<file path="config.mk">
export PLATFORM = ihp-sg13g2
export DESIGN_NAME = mul_share_arbiter
export DESIGN_NICKNAME = d
export VERILOG_FILES = /design/src/rtl/mul_share_arbiter_pkg.sv /design/src/rtl/mul_share_arbiter_picker.sv /design/src/rtl/mul_share_arbiter.sv
export SDC_FILE = /design/constraint.sdc
export NUM_CORES = 1
export LEC_CHECK = 0
export ABC_AREA = 1
export BUFFER_PORTS_ARGS = -buffer_cell sg13g2_buf_2
export CAP_MARGIN = 20
export CORE_MARGIN = 25
export CORE_UTILIZATION = 45
export CTS_CLUSTER_SIZE = 8
export DETAILED_ROUTE_END_ITERATION = 7
export PLACE_DENSITY_LB_ADDON = 0.25
export SYNTH_ARGS = -nofsm -noshare
export SYNTH_HDL_FRONTEND = slang
export SYNTH_SLANG_ARGS = --single-unit
export TNS_END_PERCENT = 5
</file>
<file path="constraint.sdc">
create_clock -name clk -period 2 [get_ports clk]
set_input_delay 0.1 -clock clk [delete_from_list [all_inputs] [get_ports clk]]
set_output_delay 0.1 -clock clk [all_outputs]
set_load 0.005 [all_outputs]
</file>
<file path="src/rtl/mul_share_arbiter_pkg.sv">
// Shared definitions for the multiplier-sharing arbiter: state encodings,
// datapath widths and small helper functions.
package mul_share_arbiter_pkg;

  localparam int OPERAND_W = 32;
  localparam int PRODUCT_W = 64;
  localparam int MAX_REQ   = 4;
  localparam int IDX_W     = 2;

  typedef enum logic [2:0] {
    ST_IDLE   = 3'd0,
    ST_LAUNCH = 3'd1,
    ST_SETTLE = 3'd2,
    ST_BUSY   = 3'd3,
    ST_RESP   = 3'd4
  } state_e;

  // Round-robin pointer successor: w+1 wrapped at num_req.
  function automatic logic [IDX_W-1:0] ptr_after(input logic [IDX_W-1:0] w,
                                                 input int num_req);
    logic [IDX_W:0] n;
    n = {1'b0, w} + 3'd1;
    if (n >= 3'(num_req)) begin
      ptr_after = 2'd0;
    end else begin
      ptr_after = n[IDX_W-1:0];
    end
  endfunction

  // A product is trivially zero when either operand is zero.
  function automatic logic is_zero_pair(input logic [OPERAND_W-1:0] a,
                                        input logic [OPERAND_W-1:0] b);
    is_zero_pair = (a == 32'd0) || (b == 32'd0);
  endfunction

endpackage

</file>
<file path="src/rtl/mul_share_arbiter_picker.sv">
// Combinational round-robin picker: first asserted request at or after ptr,
// searching in wrap-around order. Reusable by other shared units.
module mul_share_arbiter_picker
  import mul_share_arbiter_pkg::*;
#(
  parameter int NUM_REQ = 2
) (
  input  logic [NUM_REQ-1:0] req,
  input  logic [IDX_W-1:0]   ptr,
  output logic [NUM_REQ-1:0] grant,
  output logic [IDX_W-1:0]   idx,
  output logic               any
);

  logic [MAX_REQ-1:0] req_pad_s;
  logic [MAX_REQ-1:0] grant_pad_s;
  logic [IDX_W:0]     cand_s;
  logic               found_s;

  // Scan candidates ptr, ptr+1, ... (mod NUM_REQ) and keep the first hit.
  always_comb begin
    req_pad_s                = 4'd0;
    req_pad_s[NUM_REQ-1:0]   = req;
    grant_pad_s              = 4'd0;
    idx                      = 2'd0;
    found_s                  = 1'b0;
    cand_s                   = 3'd0;
    for (int k = 0; k < MAX_REQ; k++) begin
      if (k < NUM_REQ) begin
        cand_s = {1'b0, ptr} + 3'(k);
        if (cand_s >= 3'(NUM_REQ)) begin
          cand_s = cand_s - 3'(NUM_REQ);
        end else begin
          cand_s = cand_s;
        end
        if (!found_s && req_pad_s[cand_s[IDX_W-1:0]]) begin
          found_s                          = 1'b1;
          grant_pad_s[cand_s[IDX_W-1:0]]   = 1'b1;
          idx                              = cand_s[IDX_W-1:0];
        end else begin
          found_s = found_s;
        end
      end else begin
        found_s = found_s;
      end
    end
    grant = grant_pad_s[NUM_REQ-1:0];
    any   = found_s;
  end

endmodule

</file>
<file path="src/rtl/mul_share_arbiter.sv">
// Shares one iterative 32x32 multiplier among NUM_REQ requesters: round-robin
// grant, operand latching, start pulse, completion wait and result return.
module mul_share_arbiter
  import mul_share_arbiter_pkg::*;
#(
  parameter int NUM_REQ = 2
) (
  input  logic                           clk,
  input  logic                           rst,
  input  logic [NUM_REQ-1:0]             req_valid,
  input  logic [NUM_REQ*OPERAND_W-1:0]   req_a,
  input  logic [NUM_REQ*OPERAND_W-1:0]   req_b,
  output logic [NUM_REQ-1:0]             req_ready,
  output logic [NUM_REQ-1:0]             rsp_valid,
  output logic [PRODUCT_W-1:0]           rsp_p,
  input  logic [NUM_REQ-1:0]             rsp_ready,
  output logic [OPERAND_W-1:0]           mul_a,
  output logic [OPERAND_W-1:0]           mul_b,
  output logic                           mul_start,
  input  logic                           mul_finish,
  input  logic [PRODUCT_W-1:0]           mul_p,
  output logic [15:0]                    op_count
);

  state_e                 state_r, state_s;
  logic [IDX_W-1:0]       rr_ptr_r, owner_r, owner_next_s;
  logic [NUM_REQ-1:0]     req_ready_r, rsp_valid_r, rsp_onehot_s;
  logic [PRODUCT_W-1:0]   rsp_p_r;
  logic [OPERAND_W-1:0]   mul_a_r, mul_b_r, a_sel_s, b_sel_s;
  logic                   mul_start_r;
  logic [15:0]            op_count_r;
  logic [NUM_REQ-1:0]     pick_grant_s;
  logic [IDX_W-1:0]       pick_idx_s;
  logic                   pick_any_s;
  logic                   do_grant_s, zero_s, owner_ack_s;
  logic [MAX_REQ-1:0]     rsp_ready_pad_s;

  mul_share_arbiter_picker #(.NUM_REQ(NUM_REQ)) u_picker (
    .req   (req_valid),
    .ptr   (rr_ptr_r),
    .grant (pick_grant_s),
    .idx   (pick_idx_s),
    .any   (pick_any_s)
  );

  // Select the winner's operands and resolve the owner's response handshake.
  always_comb begin
    a_sel_s         = 32'd0;
    b_sel_s         = 32'd0;
    for (int i = 0; i < NUM_REQ; i++) begin
      if (pick_grant_s[i]) begin
        a_sel_s = req_a[i*OPERAND_W +: OPERAND_W];
        b_sel_s = req_b[i*OPERAND_W +: OPERAND_W];
      end else begin
        a_sel_s = a_sel_s;
      end
    end
    zero_s                   = is_zero_pair(a_sel_s, b_sel_s);
    rsp_ready_pad_s          = 4'd0;
    rsp_ready_pad_s[NUM_REQ-1:0] = rsp_ready;
    owner_ack_s              = rsp_ready_pad_s[owner_r];
  end

  // Next-state logic; grants are held off until the multiplier reports halt.
  always_comb begin
    state_s    = state_r;
    do_grant_s = 1'b0;
    case (state_r)
      ST_IDLE: begin
        if (pick_any_s && mul_finish) begin
          do_grant_s = 1'b1;
          if (zero_s) begin
            state_s = ST_RESP;
          end else begin
            state_s = ST_LAUNCH;
          end
        end else begin
          state_s = ST_IDLE;
        end
      end
      ST_LAUNCH: state_s = ST_SETTLE;
      ST_SETTLE: state_s = ST_BUSY;
      ST_BUSY: begin
        if (mul_finish) begin
          state_s = ST_RESP;
        end else begin
          state_s = ST_BUSY;
        end
      end
      ST_RESP: begin
        if (owner_ack_s) begin
          state_s = ST_IDLE;
        end else begin
          state_s = ST_RESP;
        end
      end
      default: state_s = ST_IDLE;
    endcase
  end

  // One-hot response vector for whichever requester owns the next cycle.
  always_comb begin
    owner_next_s = do_grant_s ? pick_idx_s : owner_r;
    rsp_onehot_s = {NUM_REQ{1'b0}};
    for (int i = 0; i < NUM_REQ; i++) begin
      if (owner_next_s == 2'(i)) begin
        rsp_onehot_s[i] = 1'b1;
      end else begin
        rsp_onehot_s[i] = 1'b0;
      end
    end
  end

  // Control registers: state, pointer, owner and the registered pulses.
  always_ff @(posedge clk or negedge rst) begin
    if (!rst) begin
      state_r     <= ST_IDLE;
      rr_ptr_r    <= 2'd0;
      owner_r     <= 2'd0;
      req_ready_r <= {NUM_REQ{1'b0}};
      rsp_valid_r <= {NUM_REQ{1'b0}};
      mul_start_r <= 1'b0;
    end else begin
      state_r     <= state_s;
      mul_start_r <= (state_s == ST_LAUNCH);
      req_ready_r <= do_grant_s ? pick_grant_s : {NUM_REQ{1'b0}};
      rsp_valid_r <= (state_s == ST_RESP) ? rsp_onehot_s : {NUM_REQ{1'b0}};
      if (do_grant_s) begin
        owner_r  <= pick_idx_s;
        rr_ptr_r <= ptr_after(pick_idx_s, NUM_REQ);
      end
    end
  end

  // Operand and result registers; operands move only on a grant.
  always_ff @(posedge clk or negedge rst) begin
    if (!rst) begin
      mul_a_r <= 32'd0;
      mul_b_r <= 32'd0;
      rsp_p_r <= 64'd0;
    end else if (do_grant_s) begin
      mul_a_r <= a_sel_s;
      mul_b_r <= b_sel_s;
      if (zero_s) begin
        rsp_p_r <= 64'd0;
      end
    end else if ((state_r == ST_BUSY) && mul_finish) begin
      rsp_p_r <= mul_p;
    end
  end

  // Completed-transaction counter, wraps silently.
  always_ff @(posedge clk or negedge rst) begin
    if (!rst) begin
      op_count_r <= 16'd0;
    end else if ((state_r == ST_RESP) && owner_ack_s) begin
      op_count_r <= op_count_r + 16'd1;
    end
  end

  assign req_ready = req_ready_r;
  assign rsp_valid = rsp_valid_r;
  assign rsp_p     = rsp_p_r;
  assign mul_a     = mul_a_r;
  assign mul_b     = mul_b_r;
  assign mul_start = mul_start_r;
  assign op_count  = op_count_r;

endmodule

</file>
==> results of run 1 <==
==> repair_timing <==
action | CTS | global route
endpoints found under the hold margin | 99 | 3
setup endpoints to repair | 0 | 47
gates resized for setup | 0 | 4
hold buffers | 113 | 4
==> worst paths after layout <==
| path | end | depth (start not counted) | slack (ps) |
|---|---|---|---|
| worst max-delay path | rsp_p[51] | 18 | 150 |
| worst min-delay path | mul_b[25] | 5 | 20 |
| worst max register to register | rsp_p[51] | 18 | 150 |
| worst min register to register | state_r[1] | 1 | 260 |
| max in group asynchronous | rsp_p[58] | 5 | 950 |
| min in group asynchronous | mul_b[6] | 2 | 340 |
==> placed cells by master (no fill, tap or decap), types with 17 or more instances in the layout <==
cell           count
nand2_2           95
dlygate4sd3_1    117
inv_2             40
nand2_1          221
nor2_2            17
buf_2            366
buf_8             36
a21oi_1           66
buf_1             89
dfrbpq_1         155
nor2_1            74
inv_1             63
nand3_1           82
o21ai_1           24
==> critical path, delay by kind of cell (launching register included) <==
family	cells	cell delay [ps]
AO/OA/AOI/OAI	1	100
buffers and inverters	6	690
flip-flops	1	210
AND/OR/NAND/NOR	11	710
==> per-stage QoR <==
stage,hold slack (ps),setup WS (ps),instances,utilization (%)
floorplan,197,647,927,-
global placement,241,151,1334,55.4
detailed placement,248,-7.87,1336,55.4
CTS,0.507,18.0,1503,66.0
global route,1.17,7.03,1507,66.2
finish,18.5,147,1507,66.2
==> layer usage <==
layer / part of all wire [%] / vias up / global-route usage, %
Metal5: 0 / - / 0
Metal4: 3.2 / 0 / 0.451
Metal3: 43 / 208 / 15.8
Metal1: - / 4163 / -
Metal2: 54 / 3725 / 26.1
==> final cells by class <==
cell class	count	area [µm²]
repair buffers	576	5960
multi-input cells	620	5430
clock inverters	5	27.2
inverters	102	650
fillers	1566	10800
flip-flops and latches	155	7590
clock buffers	49	1500
==> registers in the layout (all words and copies together) (netlist names) <==
name and cells:
rsp_valid 2, owner_r 2, rsp_p 64, rr_ptr_r 1, state_r 3, op_count 16
mul_a 32, mul_b 32, req_ready 2, mul_start 1
==> where the power goes <==
| part | internal, W | switching [W] | total [W] |
|---|---|---|---|
| clock | 0.00238 | 0.00106 | 0.00343 |
| combinational | 0.00157 | 0.00170 | 0.00327 |
| sequential | 0.00599 | 0.000440 | 0.00643 |
| total | 0.00993 | 0.00320 | 0.0131 |
==> kinds of logic after synthesis <==
| logic type | share of synthesized area (%) |
|---|---|
| compound gates | 5.75 |
| xor+xnor | 1.18 |
| buf+inv | 11.5 |
| flops | 51.6 |
| mux | 0.493 |
| simple gates | 29.5 |
==> results.yml, run 1 <==
drt:
  wl_metal4_um: 1380
  wl_um: 42700
  drt_iter0_markers: 423
  metal2Wirelength_um: 23000
  dr.pass1.iters: 4
  drc: 0
  wl_metal3_um: 18300
  ant_nets: 0
  via_per_inst: 5.37
  wl_per_cell_um: 28.3
  vias: 8096
logic_synthesis:
  yosysMostFrequentCell: "nand2_1"
  synthTopCellsByArea: "dfrbpq_1, nand2_1, nand2_2, nand3_1, a21oi_1"
  syn-cell-area_mm2: 0.0147
  postSynthAreaPerCell_um2: 15.9
  yosys.area.top_type: "dfrbpq_1"
  yosys.cell_types.count: 30
  syn_nets: 1126
  synth_top_area_share_pct: 51.6
  synth_seq_area_share_pct: 51.6
  synth_seq_cells: 155
  synth_commonest_cells: "nand2_1, dfrbpq_1, nand2_2"
  synth_warnings: 1
  netlist_instances: 927
  synth_top_flop_cell: "dfrbpq_1"
layout:
  drive_gt1_share_pct: 38.5
  insertedDiodeCount: 0
  area_growth_pct: 43.9
  fin_area_mm2: 0.0212
  nNetsFinal: 1703
setup_path:
  crit_arrival_ps: 2090
  max_stage_delay_ps: 210
  r2r-start: "rr_ptr_r[0]"
  slowest_stage: "dfrbpq_1"
  crit_path_start_kind: "flop"
  critical_path.startpoint: "rr_ptr_r[0]"
  cp_max_fo: 8
  path_common_cell: "nand2_2"
  worst-setup-path-type: "flop to flop"
  crit_required_ps: 2240
  critPathCaptureType: "flop"
  crit_chain: "a21oi_2, buf_2, buf_2, buf_2, nand2_2, nand2_1, inv_2, nand2_1, nor2_2, nand2_2, nor2_2, nand2_2, nand2_2, nand2_2, buf_2, buf_1, nand3_1, nand2_1"
clock_network:
  clk_transition_reported_paths_ps: 30
  clk_latency_ps: 370
  cts_buffers: 49
  cts_tree: "built"
  cts_buffer_depth: 3
  cts_root_buffer: "buf_8"
  postCtsSetupBuffers: 0
  cts_max_level: 5
  cts.sinks: 155
floorplanning:
  rows: 47
  die_w_um: 231
  design.core.area_mm2: 0.0320
  die_h_um: 231
  die_area_mm2: 0.0533
  io_pins: 348
  start_util_pct: 46.0
  tap_cells: 0
placement:
  gp_congestion: 0.596
  placed_area_mm2: 0.0177
  dp_hpwl_um: 32700
  port_buffers: 347
sta:
  skew_ps: 10.3
  tns_ps: 0
  slew_headroom_pct: 88.0
  finalCritPeriodShare_pct: 92.6
  slew_violations: 0
  drv_fanout: 1
  setup_viol: 0
  timing.fmax_mhz: 540
  tightest_slew_ps: 301
  period_needed_ps: 1850
  finalHoldViolCount: 0
  rsz0062_at_grt: "false"
grt:
  grt_pass1_vias: 8224
  grt_max_degree: 17
  grt_usage_pct: 10.3
  grt_overflow: 0
  grt_pass1_wl_um: 62200
  antenna_found_initial: 0
flow_run:
  maxCapViolCount: 0
power_and_ir_drop:
  p_per_area_mw_per_mm2: 620
  leakage_nw: 863
  finalPower_w: 0.0131
  ir_drop_mv: 9.72
outcome:
  status: "finished with violations"
  violations: "fanout limit"
worst_hold_path:
  hp-class: "input pin to flop"
  hp-start: "req_b[25]"
(Power assumes the default switching activity.)
==> inputs of run 2 (changes only) <==
Settings changed: SYNTH_HIERARCHICAL set to 1.
==> results.yml, run 2 <==
setup_path:
  reg2regPathDepth: 20
  r2r-start: "rr_ptr_r[0]"
  r2r_slack_ps: 120
  crit_required_ps: 2240
  r2r_end: "rsp_p[0]"
  crit_arrival_ps: 2120
  worst-setup-path-type: "flop to flop"
  critPathCaptureType: "flop"
  cp_max_fo: 8
  crit_path_start_kind: "flop"
grt:
  grt_usage_pct: 10.1
  grt_max_degree: 17
  grt_pass1_vias: 7602
  grt_pass1_wl_um: 57700
  antenna_found_initial: 0
  grt_overflow: 0
power_and_ir_drop:
  ir_drop_mv: 11.4
  leakage_nw: 828
  p_per_area_mw_per_mm2: 640
logic_synthesis:
  yosys.cell_types.count: 27
  synth_top_area_share_pct: 54.5
  yosys.area.top_type: "dfrbpq_1"
  synth_warnings: 4
  syn-cell-area_mm2: 0.0139
  syn_nets: 1015
  netlist_instances: 816
  synth_commonest_cells: "dfrbpq_1, nand2_1, inv_1"
  synthTopCellsByArea: "dfrbpq_1, mux2_1, nand2_1, o21ai_1, inv_1"
  synth_seq_cells: 155
  synth_top_flop_cell: "dfrbpq_1"
  synth_seq_area_share_pct: 54.5
  yosysMostFrequentCell: "dfrbpq_1"
  postSynthAreaPerCell_um2: 17.1
clock_network:
  cts_buffer_depth: 3
  clk_latency_ps: 370
  cts_root_buffer: "buf_8"
  cts_tree: "built"
  cts.sinks: 155
  clk_transition_reported_paths_ps: 30
  cts_buffers: 49
  cts_max_level: 5
worst_hold_path:
  hp-class: "input pin to flop"
  holdPathStages: 4
  hp-start: "req_b[56]"
  holdPathEnd: "mul_b[24]"
floorplanning:
  tap_cells: 0
  die_h_um: 226
  die_area_mm2: 0.0511
  die_w_um: 226
  io_pins: 348
  design.core.area_mm2: 0.0305
  rows: 46
  start_util_pct: 45.7
layout:
  largest_register_ffs: 64
  area_growth_pct: 43.2
  drive_gt1_share_pct: 34.2
  final_common_cell: "buf_2"
  nNetsFinal: 1549
  fin_area_mm2: 0.0199
  most-common-layout-cells: "buf_2, dfrbpq_1, nand2_1"
  final.fill_count: 1500
  stdcell_count: 1353
  regArea_mm2: 0.00760
  multiInputGateArea_mm2: 0.00478
  insertedDiodeCount: 0
sta:
  finalHoldViolCount: 0
  fin_ws_ps: 122
  finalCritPeriodShare_pct: 93.9
  drv_fanout: 1
  slew_violations: 0
  slew_headroom_pct: 89.9
  tightest_slew_ps: 252
  period_needed_ps: 1880
  setup_viol: 0
  timing.fmax_mhz: 533
  skew_ps: 8.84
placement:
  placed_area_mm2: 0.0171
  port_buffers: 347
  place_ws_ps: -15.5
  gp_congestion: 0.588
  dp_hpwl_um: 31100
  dp.cells: 1217
drt:
  dr.pass1.iters: 4
  drc: 0
  via_per_inst: 5.39
  wl_per_cell_um: 29.3
  drt_iter0_markers: 356
  ant_nets: 0
  wl_um: 39600
  vias: 7294
outcome:
  violations: "fanout limit"
  status: "finished with violations"
flow_run:
  maxCapViolCount: 0
[run 2: changes by cell type after synthesis, sizes merged, moves of 3 or more]
cell         delta
and2            -3
a21oi          -63
mux2           +60
nand2b          -4
o21ai          +84
nand2         -169
nor2b           -5
dlygate4sd2     -4
nor3            +6
nor2           -33
nand3          -11
inv            +31
[run 2: through the flow]
step	utilization (%)	hold WS (ps)	power (W)	setup TNS, ps
2_1_floorplan	-	197	0.00765	0
3_3_place_gp	56.1	270	0.00914	0
3_5_place_dp	56.1	277	0.00921	-55.1
4_1_cts	64.6	16.4	0.0127	0
5_1_grt	65.5	11.2	0.0133	-127
6_report	65.5	33.5	0.0128	0
[run 2: where the power goes]
| group | switching (W) | total [W] | internal [W] |
|---|---|---|---|
| registers | 0.000442 | 0.00637 | 0.00593 |
| logic | 0.00142 | 0.00298 | 0.00156 |
| clock network | 0.00104 | 0.00342 | 0.00238 |
[run 2: routing by layer]
layer,wire [µm],vias up,global-route usage [%]
Metal1,-,3789,-
Metal2,21900,3348,26.2
Metal3,16600,157,15.1
Metal4,1120,0,0.205
Metal5,0,-,0
[run 2: what timing repair did]
| action | CTS | global route |
|---|---|---|
| endpoints found under the setup margin | 3 | 63 |
| setup buffers | 0 | 16 |
| endpoints found under the hold margin | 66 | 0 |
| pin swaps | 0 | 22 |
| hold buffers | 66 | 0 |
| resized for setup | 1 | 28 |
[run 2: worst max path at each step]
| stage | from | endpoint | slack (ps) | depth (start not counted) |
|---|---|---|---|---|
| final | rr_ptr_r[0] | rsp_p[0] | 120 | 20 |
| after global routing | rr_ptr_r[0] | rsp_p[0] | -20 | 20 |
| after CTS | rr_ptr_r[0] | rsp_p[61] | 10 | 20 |
| after detailed placement | rr_ptr_r[0] | rsp_p[55] | -20 | 19 |
| after global placement | rr_ptr_r[0] | rsp_p[58] | 50 | 19 |
| after floorplan | rr_ptr_r[0] | rsp_p[0] | 430 | 18 |
[run 2: area by class of cell]
class	instances	share of cell area (%)
clock buffers	49	7.54
clock inverters	5	0.136
tie cells	2	0.0728
flip-flops and latches	155	38.1
repair buffers	527	26.4
multi-input cells	482	23.9
inverters	133	3.79
[run 2: worst max-delay path, cell delays in order, from the launching register on]
cell	delay, ps
dfrbpq_2	200
inv_4	30
a21oi_2	110
buf_8	110
inv_4	30
nand2_2	80
buf_8	110
buf_8	70
o21ai_1	90
nor2_1	100
nand2_1	90
nor2_2	60
nand2_2	60
nor2_2	70
nor2_2	60
nor2_2	130
inv_8	60
buf_8	90
buf_8	80
nand3_1	60
o21ai_1	70
[run 2: logic make-up (layout without fill, tap and decap cells)]
family	after synthesis	in the layout	share of synthesized area, %
flops	155	155	54.5
mux	64	64	8.33
buf+inv	177	714	11.2
compound gates	113	113	7.40
other cells	2	2	0.104
xor+xnor	13	13	1.35
simple gates	292	292	17.1
==> inputs of run 3 (changes only) <==
Settings changed: HOLD_SLACK_MARGIN set to 0.08, SETUP_SLACK_MARGIN set to 0.3.
==> results.yml, run 3 (same netlist as run 2, synthesis figures left out) <==
sta:
  finalCritPeriodShare_pct: 98.9
  tightest_slew_ps: 262
  rsz0062_at_grt: "true"
  fin_ws_ps: 21.1
  slew_headroom_pct: 89.6
  tns_ps: 0
  drv_fanout: 1
  slew_violations: 0
  finalHoldViolCount: 0
  timing.fmax_mhz: 505
  skew_ps: 9.68
  period_needed_ps: 1980
  worst_hold_slack_ps: 93.0
  setup_viol: 0
floorplanning:
  die_h_um: 226
  die_area_mm2: 0.0511
  start_util_pct: 45.7
  rows: 46
  tap_cells: 0
  die_w_um: 226
  io_pins: 348
  design.core.area_mm2: 0.0305
power_and_ir_drop:
  clockPowerShare_pct: 25.8
  internal_power_w: 0.0102
  ir_drop_mv: 12.0
  leakage_nw: 741
  swShare_pct: 23.3
  seqPwrFrac_pct: 48.0
  p_per_area_mw_per_mm2: 594
  pwr-share-comb_pct: 26.1
  p_switching_w: 0.00309
worst_hold_path:
  holdPathStages: 4
  hp-start: "req_b[57]"
  holdPathEnd: "mul_b[25]"
  hp-class: "input pin to flop"
drt:
  wl_metal4_um: 2840
  ant_nets: 0
  drc: 0
  wl_um: 45500
  wl_metal3_um: 17800
  wl_per_cell_um: 29.8
  metal2Wirelength_um: 24900
  via_per_inst: 5.49
  routed.top_layer: "Metal4"
  drt_iter0_markers: 559
  dr.pass1.iters: 4
  vias: 8384
outcome:
  violations: "fanout limit"
  status: "finished with violations"
placement:
  place_ws_ps: -15.5
  gp_congestion: 0.588
  port_buffers: 347
  dp_hpwl_um: 31100
  dp.cells: 1217
setup_path:
  critPathCaptureType: "flop"
  r2r_slack_ps: 20
  worst-setup-path-type: "flop to flop"
  crit_arrival_ps: 2220
  crit_required_ps: 2240
  cp_max_fo: 3
  r2r_end: "rsp_valid[0]"
  r2r-start: "rr_ptr_r[0]"
  reg2regPathDepth: 25
  crit_path_start_kind: "flop"
layout:
  largest_register_ffs: 64
  area_growth_pct: 60.7
  nNetsFinal: 1723
  regArea_mm2: 0.00760
  final.fill_count: 1265
  drive_gt1_share_pct: 33.1
  multiInputGateArea_mm2: 0.00482
  final_common_cell: "buf_2"
  most-common-layout-cells: "buf_2, dlygate4sd3_1, dfrbpq_1"
  stdcell_count: 1527
  insertedDiodeCount: 0
clock_network:
  clk_transition_reported_paths_ps: 30
  cts_buffer_depth: 3
  cts_tree: "built"
  cts_root_buffer: "buf_8"
  cts_buffers: 49
  cts.sinks: 155
  cts_max_level: 5
  clk_latency_ps: 370
grt:
  grt_overflow: 0
  grt_pass1_vias: 8410
  grt_pass1_wl_um: 65400
  antenna_found_initial: 0
  grt_max_degree: 17
  grt_usage_pct: 11.4
flow_run:
  maxCapViolCount: 0
==> run 3: final cells by class <==
cell class	count	share of cell area, %
Tie cell	2	0.0648
Inverter	133	3.42
Timing Repair Buffer	701	34.2
Clock buffer	49	6.72
Clock inverter	5	0.122
Sequential cell	155	33.9
Multi-Input combinational cell	482	21.5
==> run 3: how the worst max path moves through the flow <==
stage,startpoint,end,slack (ps)
after floorplan,rr_ptr_r[0],rsp_p[0],430
after global placement,rr_ptr_r[0],rsp_p[58],50
after detailed placement,rr_ptr_r[0],rsp_p[55],-20
after CTS,rr_ptr_r[0],rsp_valid[1],160
after global routing,rr_ptr_r[0],rsp_valid[0],-90
final,rr_ptr_r[0],rsp_valid[0],20
==> run 3: power groups by stage <==
| stage | Clock (W) | Combinational (W) | Sequential, W |
|---|---|---|---|
| 2_1_floorplan | 0 | 0.00133 | 0.00632 |
| 3_3_place_gp | 0 | 0.00277 | 0.00637 |
| 3_5_place_dp | 0 | 0.00283 | 0.00638 |
| 4_1_cts | 0.00345 | 0.00332 | 0.00636 |
| 5_1_grt | 0.00361 | 0.00377 | 0.00647 |
| 6_report | 0.00343 | 0.00348 | 0.00639 |
==> run 3: metal layers <==
layer | track usage (%) | vias up
Metal2 | 30.5 | 3903
Metal1 | - | 4133
Metal4 | 0.899 | 0
Metal5 | 0 | -
Metal3 | 15.9 | 348
==> run 3: repair_timing <==
item                                    4_1_cts  5_1_grt
endpoints found under the setup margin       67       73
hold buffers                                163        0
pin swaps                                    29       18
endpoints found under the hold margin       117        0
setup buffers                                84        9
resized for setup                            44       41
==> run 3: worst max-delay path: stages, from the launching register on <==
cell and delay [ps]:
dfrbpq_2 200, inv_4 30, a21oi_2 100, buf_1 90, buf_1 60, buf_1 60, buf_1 60, buf_1 60
buf_1 70, buf_1 70, buf_1 60, buf_1 70, buf_1 70, buf_1 60, buf_1 70, buf_1 70
buf_1 70, buf_1 60, buf_1 70, buf_2 70, buf_2 70, buf_2 70, nor2_2 40, a21oi_2 90
buf_1 90, nor3_1 30
==> run 3: metrics by stage <==
stage | total power [W] | utilization (%) | instance area, µm²
after CTS | 0.0131 | 72.8 | 22200
after detailed placement | 0.00921 | 56.1 | 17100
final | 0.0133 | 73.5 | 22400
after floorplan | 0.00765 | - | 13900
after global routing | 0.0138 | 73.5 | 22400
after global placement | 0.00914 | 56.1 | 17100
